==> src/rtl/lvds_clk_pkg.sv <==
// Shared types and defaults for the forwarded sensor LVDS clock-enable sequencer.
package lvds_clk_pkg;

  localparam int STATE_W       = 2;
  localparam int PWRUP_DLY_DEF = 1024;
  localparam int MIN_OFF_DEF   = 16;

  typedef enum logic [STATE_W-1:0] {
    ST_PWRUP = 2'd0,
    ST_OFF   = 2'd1,
    ST_RUN   = 2'd2,
    ST_HOLD  = 2'd3
  } state_e;

  // A delay window shorter than one cycle still costs one full cycle.
  function automatic int eff_dly(input int dly);
    return (dly < 1) ? 1 : dly;
  endfunction

endpackage

==> src/rtl/lvds_clk_dly_cnt.sv <==
// Loadable down-counter with zero flag; shared by the power-up and off-time windows.
module lvds_clk_dly_cnt #(
  parameter int               CNT_W   = 16,
  parameter logic [CNT_W-1:0] RST_VAL = '0
) (
  input  logic             clk_i,
  input  logic             rst_ni,
  input  logic             load_i,
  input  logic             en_i,
  input  logic [CNT_W-1:0] load_val_i,
  output logic             zero_o
);

  logic [CNT_W-1:0] cnt_q, cnt_d;

  // Parks at zero so the owner can sample the flag for as long as it likes.
  always_comb begin
    cnt_d = cnt_q;
    if (load_i)                   cnt_d = load_val_i;
    else if (en_i && cnt_q != '0) cnt_d = cnt_q - 1'b1;
  end

  always_ff @(posedge clk_i or negedge rst_ni) begin
    if (!rst_ni) cnt_q <= RST_VAL;
    else         cnt_q <= cnt_d;
  end

  assign zero_o = (cnt_q == '0);

endmodule

==> src/rtl/lvds_clk_ce_ctrl.sv <==
// Clock-enable sequencer for the ODDR2 forwarded sensor clock: power-up hold-off, start/stop, min off-time.
// Optional auto-stop burst mode enabled by defining LVDS_CLK_BURST_EN.
module lvds_clk_ce_ctrl
  import lvds_clk_pkg::*;
#(
  parameter int PWRUP_DLY = PWRUP_DLY_DEF,
  parameter int MIN_OFF   = MIN_OFF_DEF,
  parameter int CNT_W     = 16
) (
  input  logic             clk_lvds_sdr_in,
  input  logic             rst_n,
  input  logic             start_req,
  input  logic             stop_req,
  input  logic [CNT_W-1:0] burst_len,
  output logic             ce,
  output logic             clk_on,
  output logic             ready,
  output logic             start_drop,
  output logic [CNT_W-1:0] run_cnt
);

  localparam logic [CNT_W-1:0] PWRUP_LD = CNT_W'(eff_dly(PWRUP_DLY) - 1);
  localparam logic [CNT_W-1:0] HOLD_LD  = CNT_W'(eff_dly(MIN_OFF) - 1);
  localparam logic [CNT_W-1:0] CNT_MAX  = '1;

  state_e           state_q;
  logic             ce_q, clk_on_q, ready_q, start_drop_q;
  logic [CNT_W-1:0] run_cnt_q, run_cnt_d;
  logic             start_ok, burst_done, stop_run;
  logic             dly_load, dly_en, dly_zero;

  assign start_ok  = (state_q == ST_OFF) && start_req && !stop_req;
  assign run_cnt_d = (run_cnt_q == CNT_MAX) ? run_cnt_q : run_cnt_q + 1'b1;

`ifdef LVDS_CLK_BURST_EN
  logic [CNT_W-1:0] burst_q;

  always_ff @(posedge clk_lvds_sdr_in or negedge rst_n) begin
    if (!rst_n)        burst_q <= '0;
    else if (start_ok) burst_q <= burst_len;
  end

  // Exit on the edge that completes the burst_q-th ce-high cycle.
  assign burst_done = (burst_q != '0) && (run_cnt_q == burst_q - 1'b1);
`else
  logic unused_burst_len;
  assign unused_burst_len = ^burst_len;
  assign burst_done       = 1'b0;
`endif

  assign stop_run = (state_q == ST_RUN) && (stop_req || burst_done);
  assign dly_load = stop_run;
  assign dly_en   = (state_q == ST_PWRUP) || (state_q == ST_HOLD);

  lvds_clk_dly_cnt #(
    .CNT_W   (CNT_W),
    .RST_VAL (PWRUP_LD)
  ) u_dly (
    .clk_i      (clk_lvds_sdr_in),
    .rst_ni     (rst_n),
    .load_i     (dly_load),
    .en_i       (dly_en),
    .load_val_i (HOLD_LD),
    .zero_o     (dly_zero)
  );

  // Outputs are set on the same edge as the state change so ce is a clean flop into ODDR2 CE.
  always_ff @(posedge clk_lvds_sdr_in or negedge rst_n) begin
    if (!rst_n) begin
      state_q      <= ST_PWRUP;
      ce_q         <= 1'b0;
      clk_on_q     <= 1'b0;
      ready_q      <= 1'b0;
      start_drop_q <= 1'b0;
      run_cnt_q    <= '0;
    end else begin
      start_drop_q <= start_req && (state_q != ST_OFF);
      unique case (state_q)
        ST_PWRUP: begin
          if (dly_zero) begin
            state_q <= ST_OFF;
            ready_q <= 1'b1;
          end
        end
        ST_OFF: begin
          if (start_ok) begin
            state_q   <= ST_RUN;
            ce_q      <= 1'b1;
            clk_on_q  <= 1'b1;
            ready_q   <= 1'b0;
            run_cnt_q <= '0;
          end
        end
        ST_RUN: begin
          run_cnt_q <= run_cnt_d;
          if (stop_run) begin
            state_q  <= ST_HOLD;
            ce_q     <= 1'b0;
            clk_on_q <= 1'b0;
          end
        end
        ST_HOLD: begin
          if (dly_zero) begin
            state_q <= ST_OFF;
            ready_q <= 1'b1;
          end
        end
        default: state_q <= ST_PWRUP;
      endcase
    end
  end

  assign ce         = ce_q;
  assign clk_on     = clk_on_q;
  assign ready      = ready_q;
  assign start_drop = start_drop_q;
  assign run_cnt    = run_cnt_q;

endmodule

==> config.mk <==
export PLATFORM = asap7
export DESIGN_NAME = lvds_clk_ce_ctrl
export DESIGN_NICKNAME = d
export VERILOG_FILES = /design/src/rtl/lvds_clk_pkg.sv /design/src/rtl/lvds_clk_dly_cnt.sv /design/src/rtl/lvds_clk_ce_ctrl.sv
export SDC_FILE = /design/constraint.sdc
export NUM_CORES = 1
export LEC_CHECK = 0
export ABC_AREA = 0
export BUFFER_PORTS_ARGS = -buffer_cell BUFx2_ASAP7_75t_R
export CORE_MARGIN = 1
export CORE_UTILIZATION = 28
export CORNER = TC
export CTS_BUF_LIST = BUFx4_ASAP7_75t_R BUFx8_ASAP7_75t_R
export CTS_CLUSTER_DIAMETER = 15
export CTS_CLUSTER_SIZE = 25
export DETAILED_ROUTE_END_ITERATION = 10
export SLEW_MARGIN = 0
export SYNTH_ARGS = -nofsm -noshare
export SYNTH_HDL_FRONTEND = slang
export SYNTH_SLANG_ARGS = --single-unit
==> constraint.sdc <==
# times in ps, capacitances in fF
create_clock -name clk_lvds_sdr_in -period 570 [get_ports clk_lvds_sdr_in]
set_input_delay 57 -clock clk_lvds_sdr_in [delete_from_list [all_inputs] [get_ports clk_lvds_sdr_in]]
set_output_delay 57 -clock clk_lvds_sdr_in [all_outputs]
set_load 3 [all_outputs]
* After elaboration in Yosys (flattened, before gate mapping)
Index checks and enable logic that the tools add are counted.
Widths: inputs -> output; s select.
** Storage, ports and cells
- Register bits after elaboration :: 37
- Logic and storage cells :: 50
** Cells by class
- Reductions and logical operators :: 18
- Muxes and demuxes :: 15
- Equal/unequal tests :: 9
- Add/subtract/negate cells :: 2
** Operators with widths (number)
- $mux 16 :: 4
- $pmux 16 s2 :: 1
- $add 16x1->16 const B :: 1
- $eq 16x16->1 const B :: 1
- $logic_not 16->1 :: 1
- $reduce_bool 16->1 :: 1
- $sub 16x1->16 const B :: 1
- $reduce_and 3->1 :: 4
- $mux 2 :: 3
- $ne 2x2->1 const B :: 3
- $pmux 2 s3 :: 1
- $reduce_bool 2->1 :: 3
- $logic_and 1x1->1 :: 5
- $eq 2x2->1 const B :: 2
- $mux 1 :: 4
- $ne 2x1->1 const B :: 2
- $pmux 1 s2 :: 2
- $eq 2x1->1 const B :: 1
- $logic_not 2->1 :: 1
- $reduce_or 2->1 :: 1
- $logic_not 1->1 :: 1
- $logic_or 1x1->1 :: 1

* Longest topological paths before layout
Gate-level depths: netlist (run 1).
- Depth after elaboration :: 5
- Depth in mapped cells :: 8
- Depth with buffers taken out :: 5

* Hierarchy
Synthesis (run 1) repeated with hierarchy kept, for this count alone.
** Second synthesis, totals
- Cells, all modules :: 259
- Area total of the unflattened synthesis :: 37.631 um2
** Modules (own cells, without submodules)
- lvds_clk_dly_cnt :: cells each 125, times used 1, area each 19.435 um2
- lvds_clk_ce_ctrl :: cells each 134, times used 1, area each 18.196 um2

* Worst setup path after synthesis (run 1)
OpenSTA, ideal clock, no wires.
- Kind :: register to register
- Start :: reg run_cnt_q[3] (netlist: run_cnt[3])
- End :: reg run_cnt_q[15] (netlist: run_cnt[15])
- Library setup time :: 18.9 ps
- Period minus slack after synthesis :: 306.8 ps
- Data arrival time :: 287.9 ps
- Path buffers :: 0
- Cell stages (with the launch flop) :: 6
- Slack :: 263.2 ps
- Cells stage by stage :: DFFASRHQNx1 > OR5x1 > OR4x2 > OR5x1 > OAI21x1 > OA21x2
** Between the ends
- Longest elaborated chain between the ends :: 3
- Elaborated cells on any way between the ends :: 6
** RTL lines
- start: declaration :: line lvds_clk_ce_ctrl.sv:28 : logic [CNT_W-1:0] run_cnt_q, run_cnt_d;
- start signal: assignment :: line lvds_clk_ce_ctrl.sv:95 : run_cnt_q <= run_cnt_d;
- $add 16x1->16 / $eq 16x16->1 (equally long branches) :: line lvds_clk_ce_ctrl.sv:33 : assign run_cnt_d = (run_cnt_q == CNT_MAX) ? run_cnt_q : run_cnt_q + 1'b1;
- $mux 16 / $ne 2x2->1 (equally long branches)
- $pmux 16 s2 / $reduce_and 3->1 (equally long branches)
Several ways; a longest one is shown, not always the timed one. The select of a mux whose other input is x is not followed.
A chain may end at the register's enable or synchronous reset.

* Final worst setup path (run 1)
- Start :: reg u_dly.cnt_q[0]
- End :: reg u_dly.cnt_q[5]
** Between the ends
- Longest elaborated chain between the ends :: 3
- Elaborated cells on any way between the ends :: 6
** RTL lines
- start: declaration :: line lvds_clk_dly_cnt.sv:14 : logic [CNT_W-1:0] cnt_q, cnt_d;
- start signal: assignment :: line lvds_clk_dly_cnt.sv:25 : else cnt_q <= cnt_d;
- $sub 16x1->16 / $reduce_bool 16->1 (equally long branches) :: line lvds_clk_dly_cnt.sv:20 : else if (en_i && cnt_q != '0) cnt_d = cnt_q - 1'b1;
- $mux 16 / $logic_and 1x1->1 (equally long branches) :: line lvds_clk_dly_cnt.sv:20
- $mux 16 / $reduce_bool 2->1 (equally long branches)
Several ways; a longest one is shown, not always the timed one. The select of a mux whose other input is x is not followed.

==> impl_metrics.json, run 1 <==
{
  "comb_power_share_pct": 51.4,
  "fmax_mhz": 2930,
  "skew_ps": 3.61,
  "worst_ep_arrival_time_ps": 391,
  "clkSinkCount": 37,
  "fillers": 533,
  "cts_tree": "done",
  "rsz0062_at_grt": "false",
  "fin_cells": 362,
  "synthFlopType": "DFFASRHQNx1",
  "wl_per_cell_um": 1.56,
  "ir_drop_v": 0.00245,
  "timing.rr.start": "u_dly.cnt_q[0]",
  "synthArstFlopShare_pct": 100,
  "start_util_pct": 28.8,
  "wl_m3_um": 271,
  "io_pins": 40,
  "clk_pin_slew_ps": 22,
  "setup_viol": 0,
  "cts_hold_buf": 0,
  "critPathKind": "reg2reg",
  "cellPowerDensity_nw_per_um2": 8210,
  "startpoint": "u_dly.cnt_q[0]",
  "p_sw_mw": 0.131,
  "grt_max_degree": 38,
  "worstMarginPinSlew_ps": 178,
  "grt_pass1_vias": 1993,
  "cts_buffer_depth": 2,
  "detailedPlace.worstSlack_ps": 231,
  "netlist_area_um2": 31.0,
  "dpl.hpwl_um": 409,
  "cts_root_buf": "BUFx4",
  "wl_m4_um": 42,
  "slew_violations": 0,
  "core-area_um2": 107,
  "final_nets": 305,
  "dieArea_um2": 157,
  "vias": 2226,
  "cts_buffers": 5,
  "cpMostUsedCell": "AND4x1",
  "grt_pass1_wl_um": 915,
  "drtIter0Drc": 63,
  "p_int_mw": 0.168,
  "syn_to_final_growth_pct": 17.7,
  "crit_slowest_cell": "DFFASRHQNx1",
  "start_kind": "register",
  "setup_slack_ps": 229,
  "ys_warn_count": 1,
  "p_seq_share_pct": 33.6,
  "finalCritPeriodShare_pct": 59.9,
  "drc": 0,
  "multi_input_area_um2": 14.4,
  "synthCells": 228,
  "die_w_um": 12.5,
  "regArea_um2": 14.0,
  "drt-vias-per-instance": 6.15,
  "h-tree-depth": 2,
  "fin_crit_ps": 341,
  "rr_endpoint": "u_dly.cnt_q[5]",
  "synth_seq_cells": 37,
  "setup_tns_ps": 0,
  "gp_congestion": 0.517,
  "first_pass_iters": 2,
  "ant_nets": 0,
  "grt_overflow": 0,
  "dieHeight_um": 12.5,
  "end_kind": "register",
  "swShare_pct": 43.8,
  "outcome": "completed",
  "layout-drive-gt1-share_pct": 22.0,
  "critical_path.endpoint": "u_dly.cnt_q[5]",
  "worstPathCellList": "AND4x1 -> AND4x1 -> NOR2x1 -> AO21x1 -> AO32x1",
  "reg2reg_depth": 5,
  "drt-m2-wl_um": 229,
  "syn_area_per_cell_um2": 0.136,
  "final_core_util_pct": 34.0,
  "yosysSeqAreaShare_pct": 45.2,
  "p_leak_nw": 25.5,
  "required_ps": 619,
  "drt-total-wl_um": 563,
  "maxSlewHeadroom_pct": 44.4,
  "yosys.cell_types.count": 30,
  "postCtsSetupRepairBufs": 0,
  "p_clk_share_pct": 15.0,
  "cap_violations": 0,
  "crit_fanout": 15,
  "antenna_cells": 0,
  "cts.repair.resized": 0,
  "clk_latency_ps": 55,
  "ff2ff_setup_slack_ps": 229,
  "hold_viol_final": 0,
  "min_path_type": "in2reg",
  "grt_usage_pct": 4.52,
  "critPathMaxStageDelay_ps": 70,
  "portBuffers": 23,
  "rows": 38,
  "dp_cells": 354
}
-- routing by layer --
metal	GRT usage (%)	vias to the layer above	share of wire (%)
M6	0	0	0
M1	-	862	-
M3	8.70	100	48
M7	0	-	0
M5	1.27	0	3.4
M4	1.43	18	7.5
M2	10.8	1246	41
-- layout by cell type (no fill, tap or decap) --
cell type and n:
INVx2 2, OAI21x1 8, OA22x2 1, AOI22x1 2, OR4x1 9, NAND2x1 15
BUFx4 6, INVx1 41, XOR2x2 2, TIEHIx1 37, AOI21x1 9, AO221x1 1
DFFASRHQNx1 37, AO21x2 1, AND3x1 7, AO21x1 23, OR3x1 10, AND5x1 3
OA21x2 11, XNOR2x2 5, OR5x1 4, BUFx2 23, OR4x2 1, AND4x1 9
AO22x1 1, AND2x2 5, OAI22x1 2, NOR2x1 3, OA211x2 2, AO32x1 2
OR2x2 4
-- flip-flops by register name (all words and copies together) (netlist names) --
signal / cells
clk_on: 1
ready: 1
run_cnt: 16
start_drop: 1
state_q: 2
u_dly.cnt_q: 16
-- power by group through the flow --
stage | sequential [mW] | combinational (mW) | clock, mW
2_1_floorplan | 0.0974 | 0.145 | 0
3_3_place_gp | 0.102 | 0.154 | 0
5_1_grt | 0.102 | 0.162 | 0.0483
6_report | 0.101 | 0.154 | 0.0449
3_5_place_dp | 0.103 | 0.154 | 0
4_1_cts | 0.101 | 0.155 | 0.0464
-- worst min path at each step --
stage / start / to / slack, ps / cells past startpoint
floorplan: rst_n / u_dly.cnt_q[0] / 30 / 0
global placement: run_cnt[4] / run_cnt[4] / 61 / 1
detailed placement: u_dly.cnt_q[7] / u_dly.cnt_q[7] / 61 / 1
CTS: stop_req / u_dly.cnt_q[10] / 15 / 2
global route: stop_req / u_dly.cnt_q[10] / 14 / 2
finish: stop_req / u_dly.cnt_q[10] / 17 / 2
-- through the flow --
step	hold slack, ps	cell area (um2)	total power [mW]
2_1_floorplan	30.3	32.6	0.243
3_3_place_gp	60.8	35.8	0.256
3_5_place_dp	61.1	35.8	0.257
4_1_cts	15.1	36.5	0.302
5_1_grt	14.3	36.5	0.313
6_report	16.5	36.5	0.300
-- critical path, delay by kind of cell, from the launching register on --
kind / cells / cell delay [ps]
AOI/OAI and AO/OA: 2 / 69
DFF: 1 / 70
and+or+nand+nor: 3 / 193
-- logic make-up (layout without fill, tap and decap cells) --
family	Yosys count	count (layout)	synth area share [%]
other	1	37	0.141
and+or+nand+nor	70	70	21.4
AOI/OAI and AO/OA	63	63	21.6
buffers and inverters	50	72	8.04
DFF	37	37	45.2
xor gates and xnor gates	7	7	3.62
-- Yosys cell counts, drive strengths merged, types with 2 or more instances --
cell       count  area (um2)
AND2           5       0.437
AND3           7       0.612
AND4           9       0.919
AND5           3       0.350
AO21          24        2.11
AO32           2       0.233
AOI21          9        1.05
AOI22          2       0.292
BUF            9       0.700
DFFASRHQN     37        14.0
INV           41        1.79
NAND2         15        1.31
NOR2           3       0.262
OA21          11        1.12
OA211          2       0.233
OAI21          8       0.933
OAI22          2       0.292
OR2            4       0.350
OR3           10       0.875
OR4           10        1.04
OR5            4       0.467
XNOR2          5       0.802
XOR2           2       0.321
-- cell type report --
| type | count | area share, % |
|---|---|---|
| inverters | 41 | 4.91 |
| repair buffers | 23 | 4.59 |
| clock buffers | 6 | 1.68 |
| flip-flops and latches | 37 | 38.4 |
| multi-input cells | 140 | 39.6 |
| tie cells | 37 | 4.43 |
| well taps | 76 | 6.07 |
| clock inverters | 2 | 0.320 |
Power figures use the tool's default switching activity.
==> inputs of run 2 (changes only) <==
- clock period: 570 -> 305 ps (I/O delays scaled with it)
==> run 2 against run 1 <==
Effect of this change:
- sequential cell count did not move
- cell count rose by 7.2%
- global-route usage rose by 0.24 points
- largest power group unchanged
==> impl_metrics.json, run 2 (synthesis results as in run 1) <==
{
  "clk_pin_slew_ps": 22,
  "start_kind": "register",
  "outcome": "completed",
  "cp_top_family": "simple AND/OR/NAND/NOR gates",
  "fin_crit_ps": 295,
  "multi_input_area_um2": 14.5,
  "startpoint": "run_cnt[4]",
  "grt_max_degree": 28,
  "cellPowerDensity_nw_per_um2": 15300,
  "final_cell_mix": "41 x INVx1, 37 x DFFASRHQNx1, 37 x TIEHIx1",
  "finalPower_mw": 0.596,
  "fin_hold_ws_ps": 6.89,
  "syn_to_final_growth_pct": 25.6,
  "setup_tns_ps": 0,
  "dieHeight_um": 12.5,
  "io_pins": 40,
  "wl_m4_um": 25,
  "p_leak_nw": 30.2,
  "required_ps": 343,
  "worst_ep_arrival_time_ps": 334,
  "crit_fanout": 5,
  "rr_endpoint": "run_cnt[15]",
  "gp_congestion": 0.523,
  "fmax_mhz": 3390,
  "maxSlewHeadroom_pct": 55.8,
  "dieArea_um2": 157,
  "drt-total-wl_um": 581,
  "setup_slack_ps": 9.69,
  "ff2ff_setup_slack_ps": 10,
  "drt-vias-per-instance": 5.93,
  "first_pass_iters": 5,
  "grt_pass1_vias": 2140,
  "fillers": 528,
  "h-tree-depth": 2,
  "detailedPlace.worstSlack_ps": -3.40,
  "die_w_um": 12.5,
  "clkSinkCount": 37,
  "grt_usage_pct": 4.76,
  "drc": 0,
  "wl_per_cell_um": 1.50,
  "finalCritPeriodShare_pct": 96.8,
  "critPathKind": "reg2reg",
  "drt-m2-wl_um": 253,
  "layout-drive-gt1-share_pct": 28.8,
  "skew_ps": 3.68,
  "worstPathCellList": "OR5x1 -> OR4x2 -> OR5x1 -> OAI21x1 -> OA21x2",
  "critPathMaxStageDelay_ps": 65,
  "final_nets": 332,
  "critical_path.endpoint": "run_cnt[15]",
  "worstMarginPinSlew_ps": 141,
  "cts_buffer_depth": 2,
  "slew_violations": 0,
  "setup_viol": 0,
  "dpl.hpwl_um": 445,
  "reg2reg_depth": 5,
  "rsz0062_at_grt": "false",
  "crit_buf_inv": 0,
  "cts_root_buf": "BUFx4",
  "cpMostUsedCell": "OR5x1",
  "final_area_um2": 38.9,
  "clk_latency_ps": 55,
  "antenna_cells": 0,
  "crit_slowest_cell": "OR5x1",
  "cts_tree": "done",
  "timing.rr.start": "run_cnt[4]",
  "grt_pass1_wl_um": 962,
  "core-area_um2": 107,
  "portBuffers": 23,
  "rows": 38,
  "wl_m3_um": 284,
  "regArea_um2": 14.0,
  "hold_viol_final": 0,
  "ir_drop_v": 0.00411,
  "drtIter0Drc": 55,
  "end_kind": "register",
  "cts_buffers": 5,
  "cp.depth": 5,
  "dp_cells": 376,
  "vias": 2299,
  "min_path_type": "in2reg",
  "placed_cell_area_um2": 37.7,
  "layout_commonest_cell": "INVx1",
  "grt_overflow": 0,
  "start_util_pct": 28.8,
  "final_core_util_pct": 36.2,
  "cap_violations": 0,
  "fin_cells": 388,
  "ant_nets": 0
}
==> run 2: cell types whose count changed in the layout (fill, tap and decap cells not counted), sizes merged <==
cell,change
INV,-2
BUF,+28
==> run 2: power by group <==
part | internal (mW) | switching (mW) | leakage (nW)
logic | 0.149 | 0.179 | 23.6
clock network | 0.0464 | 0.0446 | 0.955
registers | 0.149 | 0.0270 | 5.64
==> run 2: area by class of cell <==
cell class / instances / area share [%]
inverters: 41 / 4.61
tie cells: 37 / 4.16
multi-input cells: 140 / 37.2
repair buffers: 50 / 10.3
well taps: 76 / 5.69
clock buffers: 7 / 2.02
flip-flops and latches: 37 / 36.0
==> run 2: layer usage <==
metal	vias to the layer above	global-route usage (%)	part of all wire, %
M7	-	0	0
M6	0	0	0
M5	0	1.37	3.1
M4	18	1.38	4.3
M3	72	9.49	49
M2	1294	11.0	44
M1	915	-	-
==> run 2: worst min-delay path by stage <==
stage | from | endpoint | cells after the start
global route | stop_req | u_dly.cnt_q[10] | 3
finish | stop_req | u_dly.cnt_q[10] | 3
CTS | stop_req | u_dly.cnt_q[10] | 3
global placement | stop_req | u_dly.cnt_q[10] | 2
detailed placement | stop_req | u_dly.cnt_q[10] | 2
floorplan | rst_n | u_dly.cnt_q[0] | 0
==> run 2: tightest hold or removal path: stages <==
cell and delay, ps:
BUFx2 13, BUFx2 22, AOI22x1 10
==> run 2: what timing repair did <==
item | in CTS | in global routing
setup endpoints to repair | 5 | 1
setup buffers | 1 | 1
hold endpoints to repair | 18 | 0
hold buffers | 3 | 0
pin swaps | 3 | 1
resized for setup | 1 | 0
gates cloned | 0 | 0
==> inputs of run 3 (changes only) <==
- RECOVER_POWER: not set -> 50
- REMOVE_ABC_BUFFERS: not set -> 1
==> run 3 against run 2 <==
Effect of this change:
- global-route usage fell by 0.076 points
- highest routed layer unchanged
- wire length fell by 1.4%
- critical endpoint is now u_dly.cnt_q[5]
- final area fell by 1.2%
- largest cell class unchanged
==> impl_metrics.json, run 3 (synthesis results as in run 1) <==
{
  "clkSinkCount": 37,
  "worstPathCellList": "AND4x1 -> AND4x1 -> NOR2x1 -> BUFx3 -> AO21x1 -> AO32x1",
  "dpl.hpwl_um": 424,
  "wl_m4_um": 42,
  "worst_ep_arrival_time_ps": 348,
  "grt_overflow": 0,
  "maxSlewHeadroom_pct": 43.6,
  "drtIter0Drc": 56,
  "io_pins": 40,
  "worstMarginPinSlew_ps": 180,
  "drc": 0,
  "cap_violations": 0,
  "final_core_util_pct": 35.8,
  "crit_fanout": 15,
  "final_nets": 327,
  "setup_tns_ps": 0,
  "start_util_pct": 28.8,
  "skew_ps": 3.27,
  "outcome": "completed",
  "first_pass_iters": 6,
  "cts_tree": "done",
  "end_kind": "register",
  "cts_buffer_depth": 2,
  "fillers": 538,
  "rsz0062_at_grt": "false",
  "cts_root_buf": "BUFx4",
  "gp_congestion": 0.533,
  "layout-drive-gt1-share_pct": 27.6,
  "fin_crit_ps": 298,
  "min_path_type": "in2async",
  "final_area_um2": 38.4,
  "rows": 38,
  "wl_m3_um": 270,
  "finalCritPeriodShare_pct": 97.8,
  "dieHeight_um": 12.5,
  "fin_cells": 384,
  "ir_drop_v": 0.00711,
  "h-tree-depth": 2,
  "grt_max_degree": 38,
  "clk_latency_ps": 55,
  "finalPower_mw": 0.592,
  "layout_commonest_cell": "INVx1",
  "slew_violations": 0,
  "setup_slack_ps": 6.62,
  "grt_pass1_vias": 2143,
  "grt_pass1_wl_um": 958,
  "p_leak_nw": 29.3,
  "start_kind": "register",
  "drt-vias-per-instance": 5.97,
  "final_cell_mix": "41 x INVx1, 37 x DFFASRHQNx1, 37 x TIEHIx1",
  "cpMostUsedCell": "AND4x1",
  "cellPowerDensity_nw_per_um2": 15400,
  "drt-total-wl_um": 573,
  "grt_usage_pct": 4.68,
  "syn_to_final_growth_pct": 24.0,
  "core-area_um2": 107,
  "dp_cells": 373,
  "crit_slowest_cell": "DFFASRHQNx1",
  "portBuffers": 23,
  "fmax_mhz": 3350,
  "critPathMaxStageDelay_ps": 75,
  "ant_nets": 0,
  "clk_pin_slew_ps": 22,
  "fin_hold_ws_ps": 6.59,
  "drt-m2-wl_um": 238,
  "setup_viol": 0,
  "detailedPlace.worstSlack_ps": 5.34,
  "placed_cell_area_um2": 37.4,
  "vias": 2291,
  "critPathKind": "reg2reg",
  "antenna_cells": 0,
  "dieArea_um2": 157,
  "hold_viol_final": 0,
  "wl_per_cell_um": 1.49,
  "die_w_um": 12.5,
  "required_ps": 354,
  "cts_buffers": 5
}
[run 3: area by class of cell]
cell class              count  area (um2)  share of cell area (%)
flip-flops and latches     37        14.0                    36.5
multi-input cells         140        14.4                    37.5
clock buffers               8       0.816                    2.12
repair buffers             45        3.54                    9.22
well taps                  76        2.22                    5.76
tie cells                  37        1.62                    4.21
inverters                  41        1.79                    4.66
[run 3: report_power, final]
group          switching, mW  total [mW]  internal [mW]
clock                 0.0454      0.0924         0.0469
combinational          0.174       0.320          0.147
sequential            0.0303       0.180          0.149
[run 3: path summary, 6_finish.rpt]
| kind | depth (start not counted) | from | slack [ps] | endpoint |
|---|---|---|---|---|
| max | 6 | u_dly.cnt_q[4] | 7 | u_dly.cnt_q[5] |
| min | 1 | rst_n | 7 | u_dly.cnt_q[14] |
| max reg2reg | 6 | u_dly.cnt_q[4] | 7 | u_dly.cnt_q[5] |
| min reg2reg | 1 | u_dly.cnt_q[7] | 61 | u_dly.cnt_q[7] |
| max in group asynchronous | 1 | rst_n | 220 | u_dly.cnt_q[9] |
| min in group clk_lvds_sdr_in | 3 | stop_req | 7 | u_dly.cnt_q[10] |
[run 3: timing repair]
action	CTS	global route
gates resized for setup	0	0
hold endpoints to repair	2	0
setup endpoints to repair	0	2
hold buffers	2	0
setup buffers	0	1
[run 3: routing by layer]
metal,global-route usage [%],vias up,part of all wire (%)
M7,0,-,0
M3,9.11,93,47
M1,-,906,-
M5,1.51,0,3.8
M4,1.20,19,7.3
M6,0,0,0
M2,11.1,1273,42
[run 3: worst max-delay path, delay by kind of cell (launching register included)]
family,cells,cell delay [ps]
flip-flops,1,75
buffers and inverters,1,34
AND/OR/NAND/NOR,3,121
AO/OA/AOI/OAI,2,58
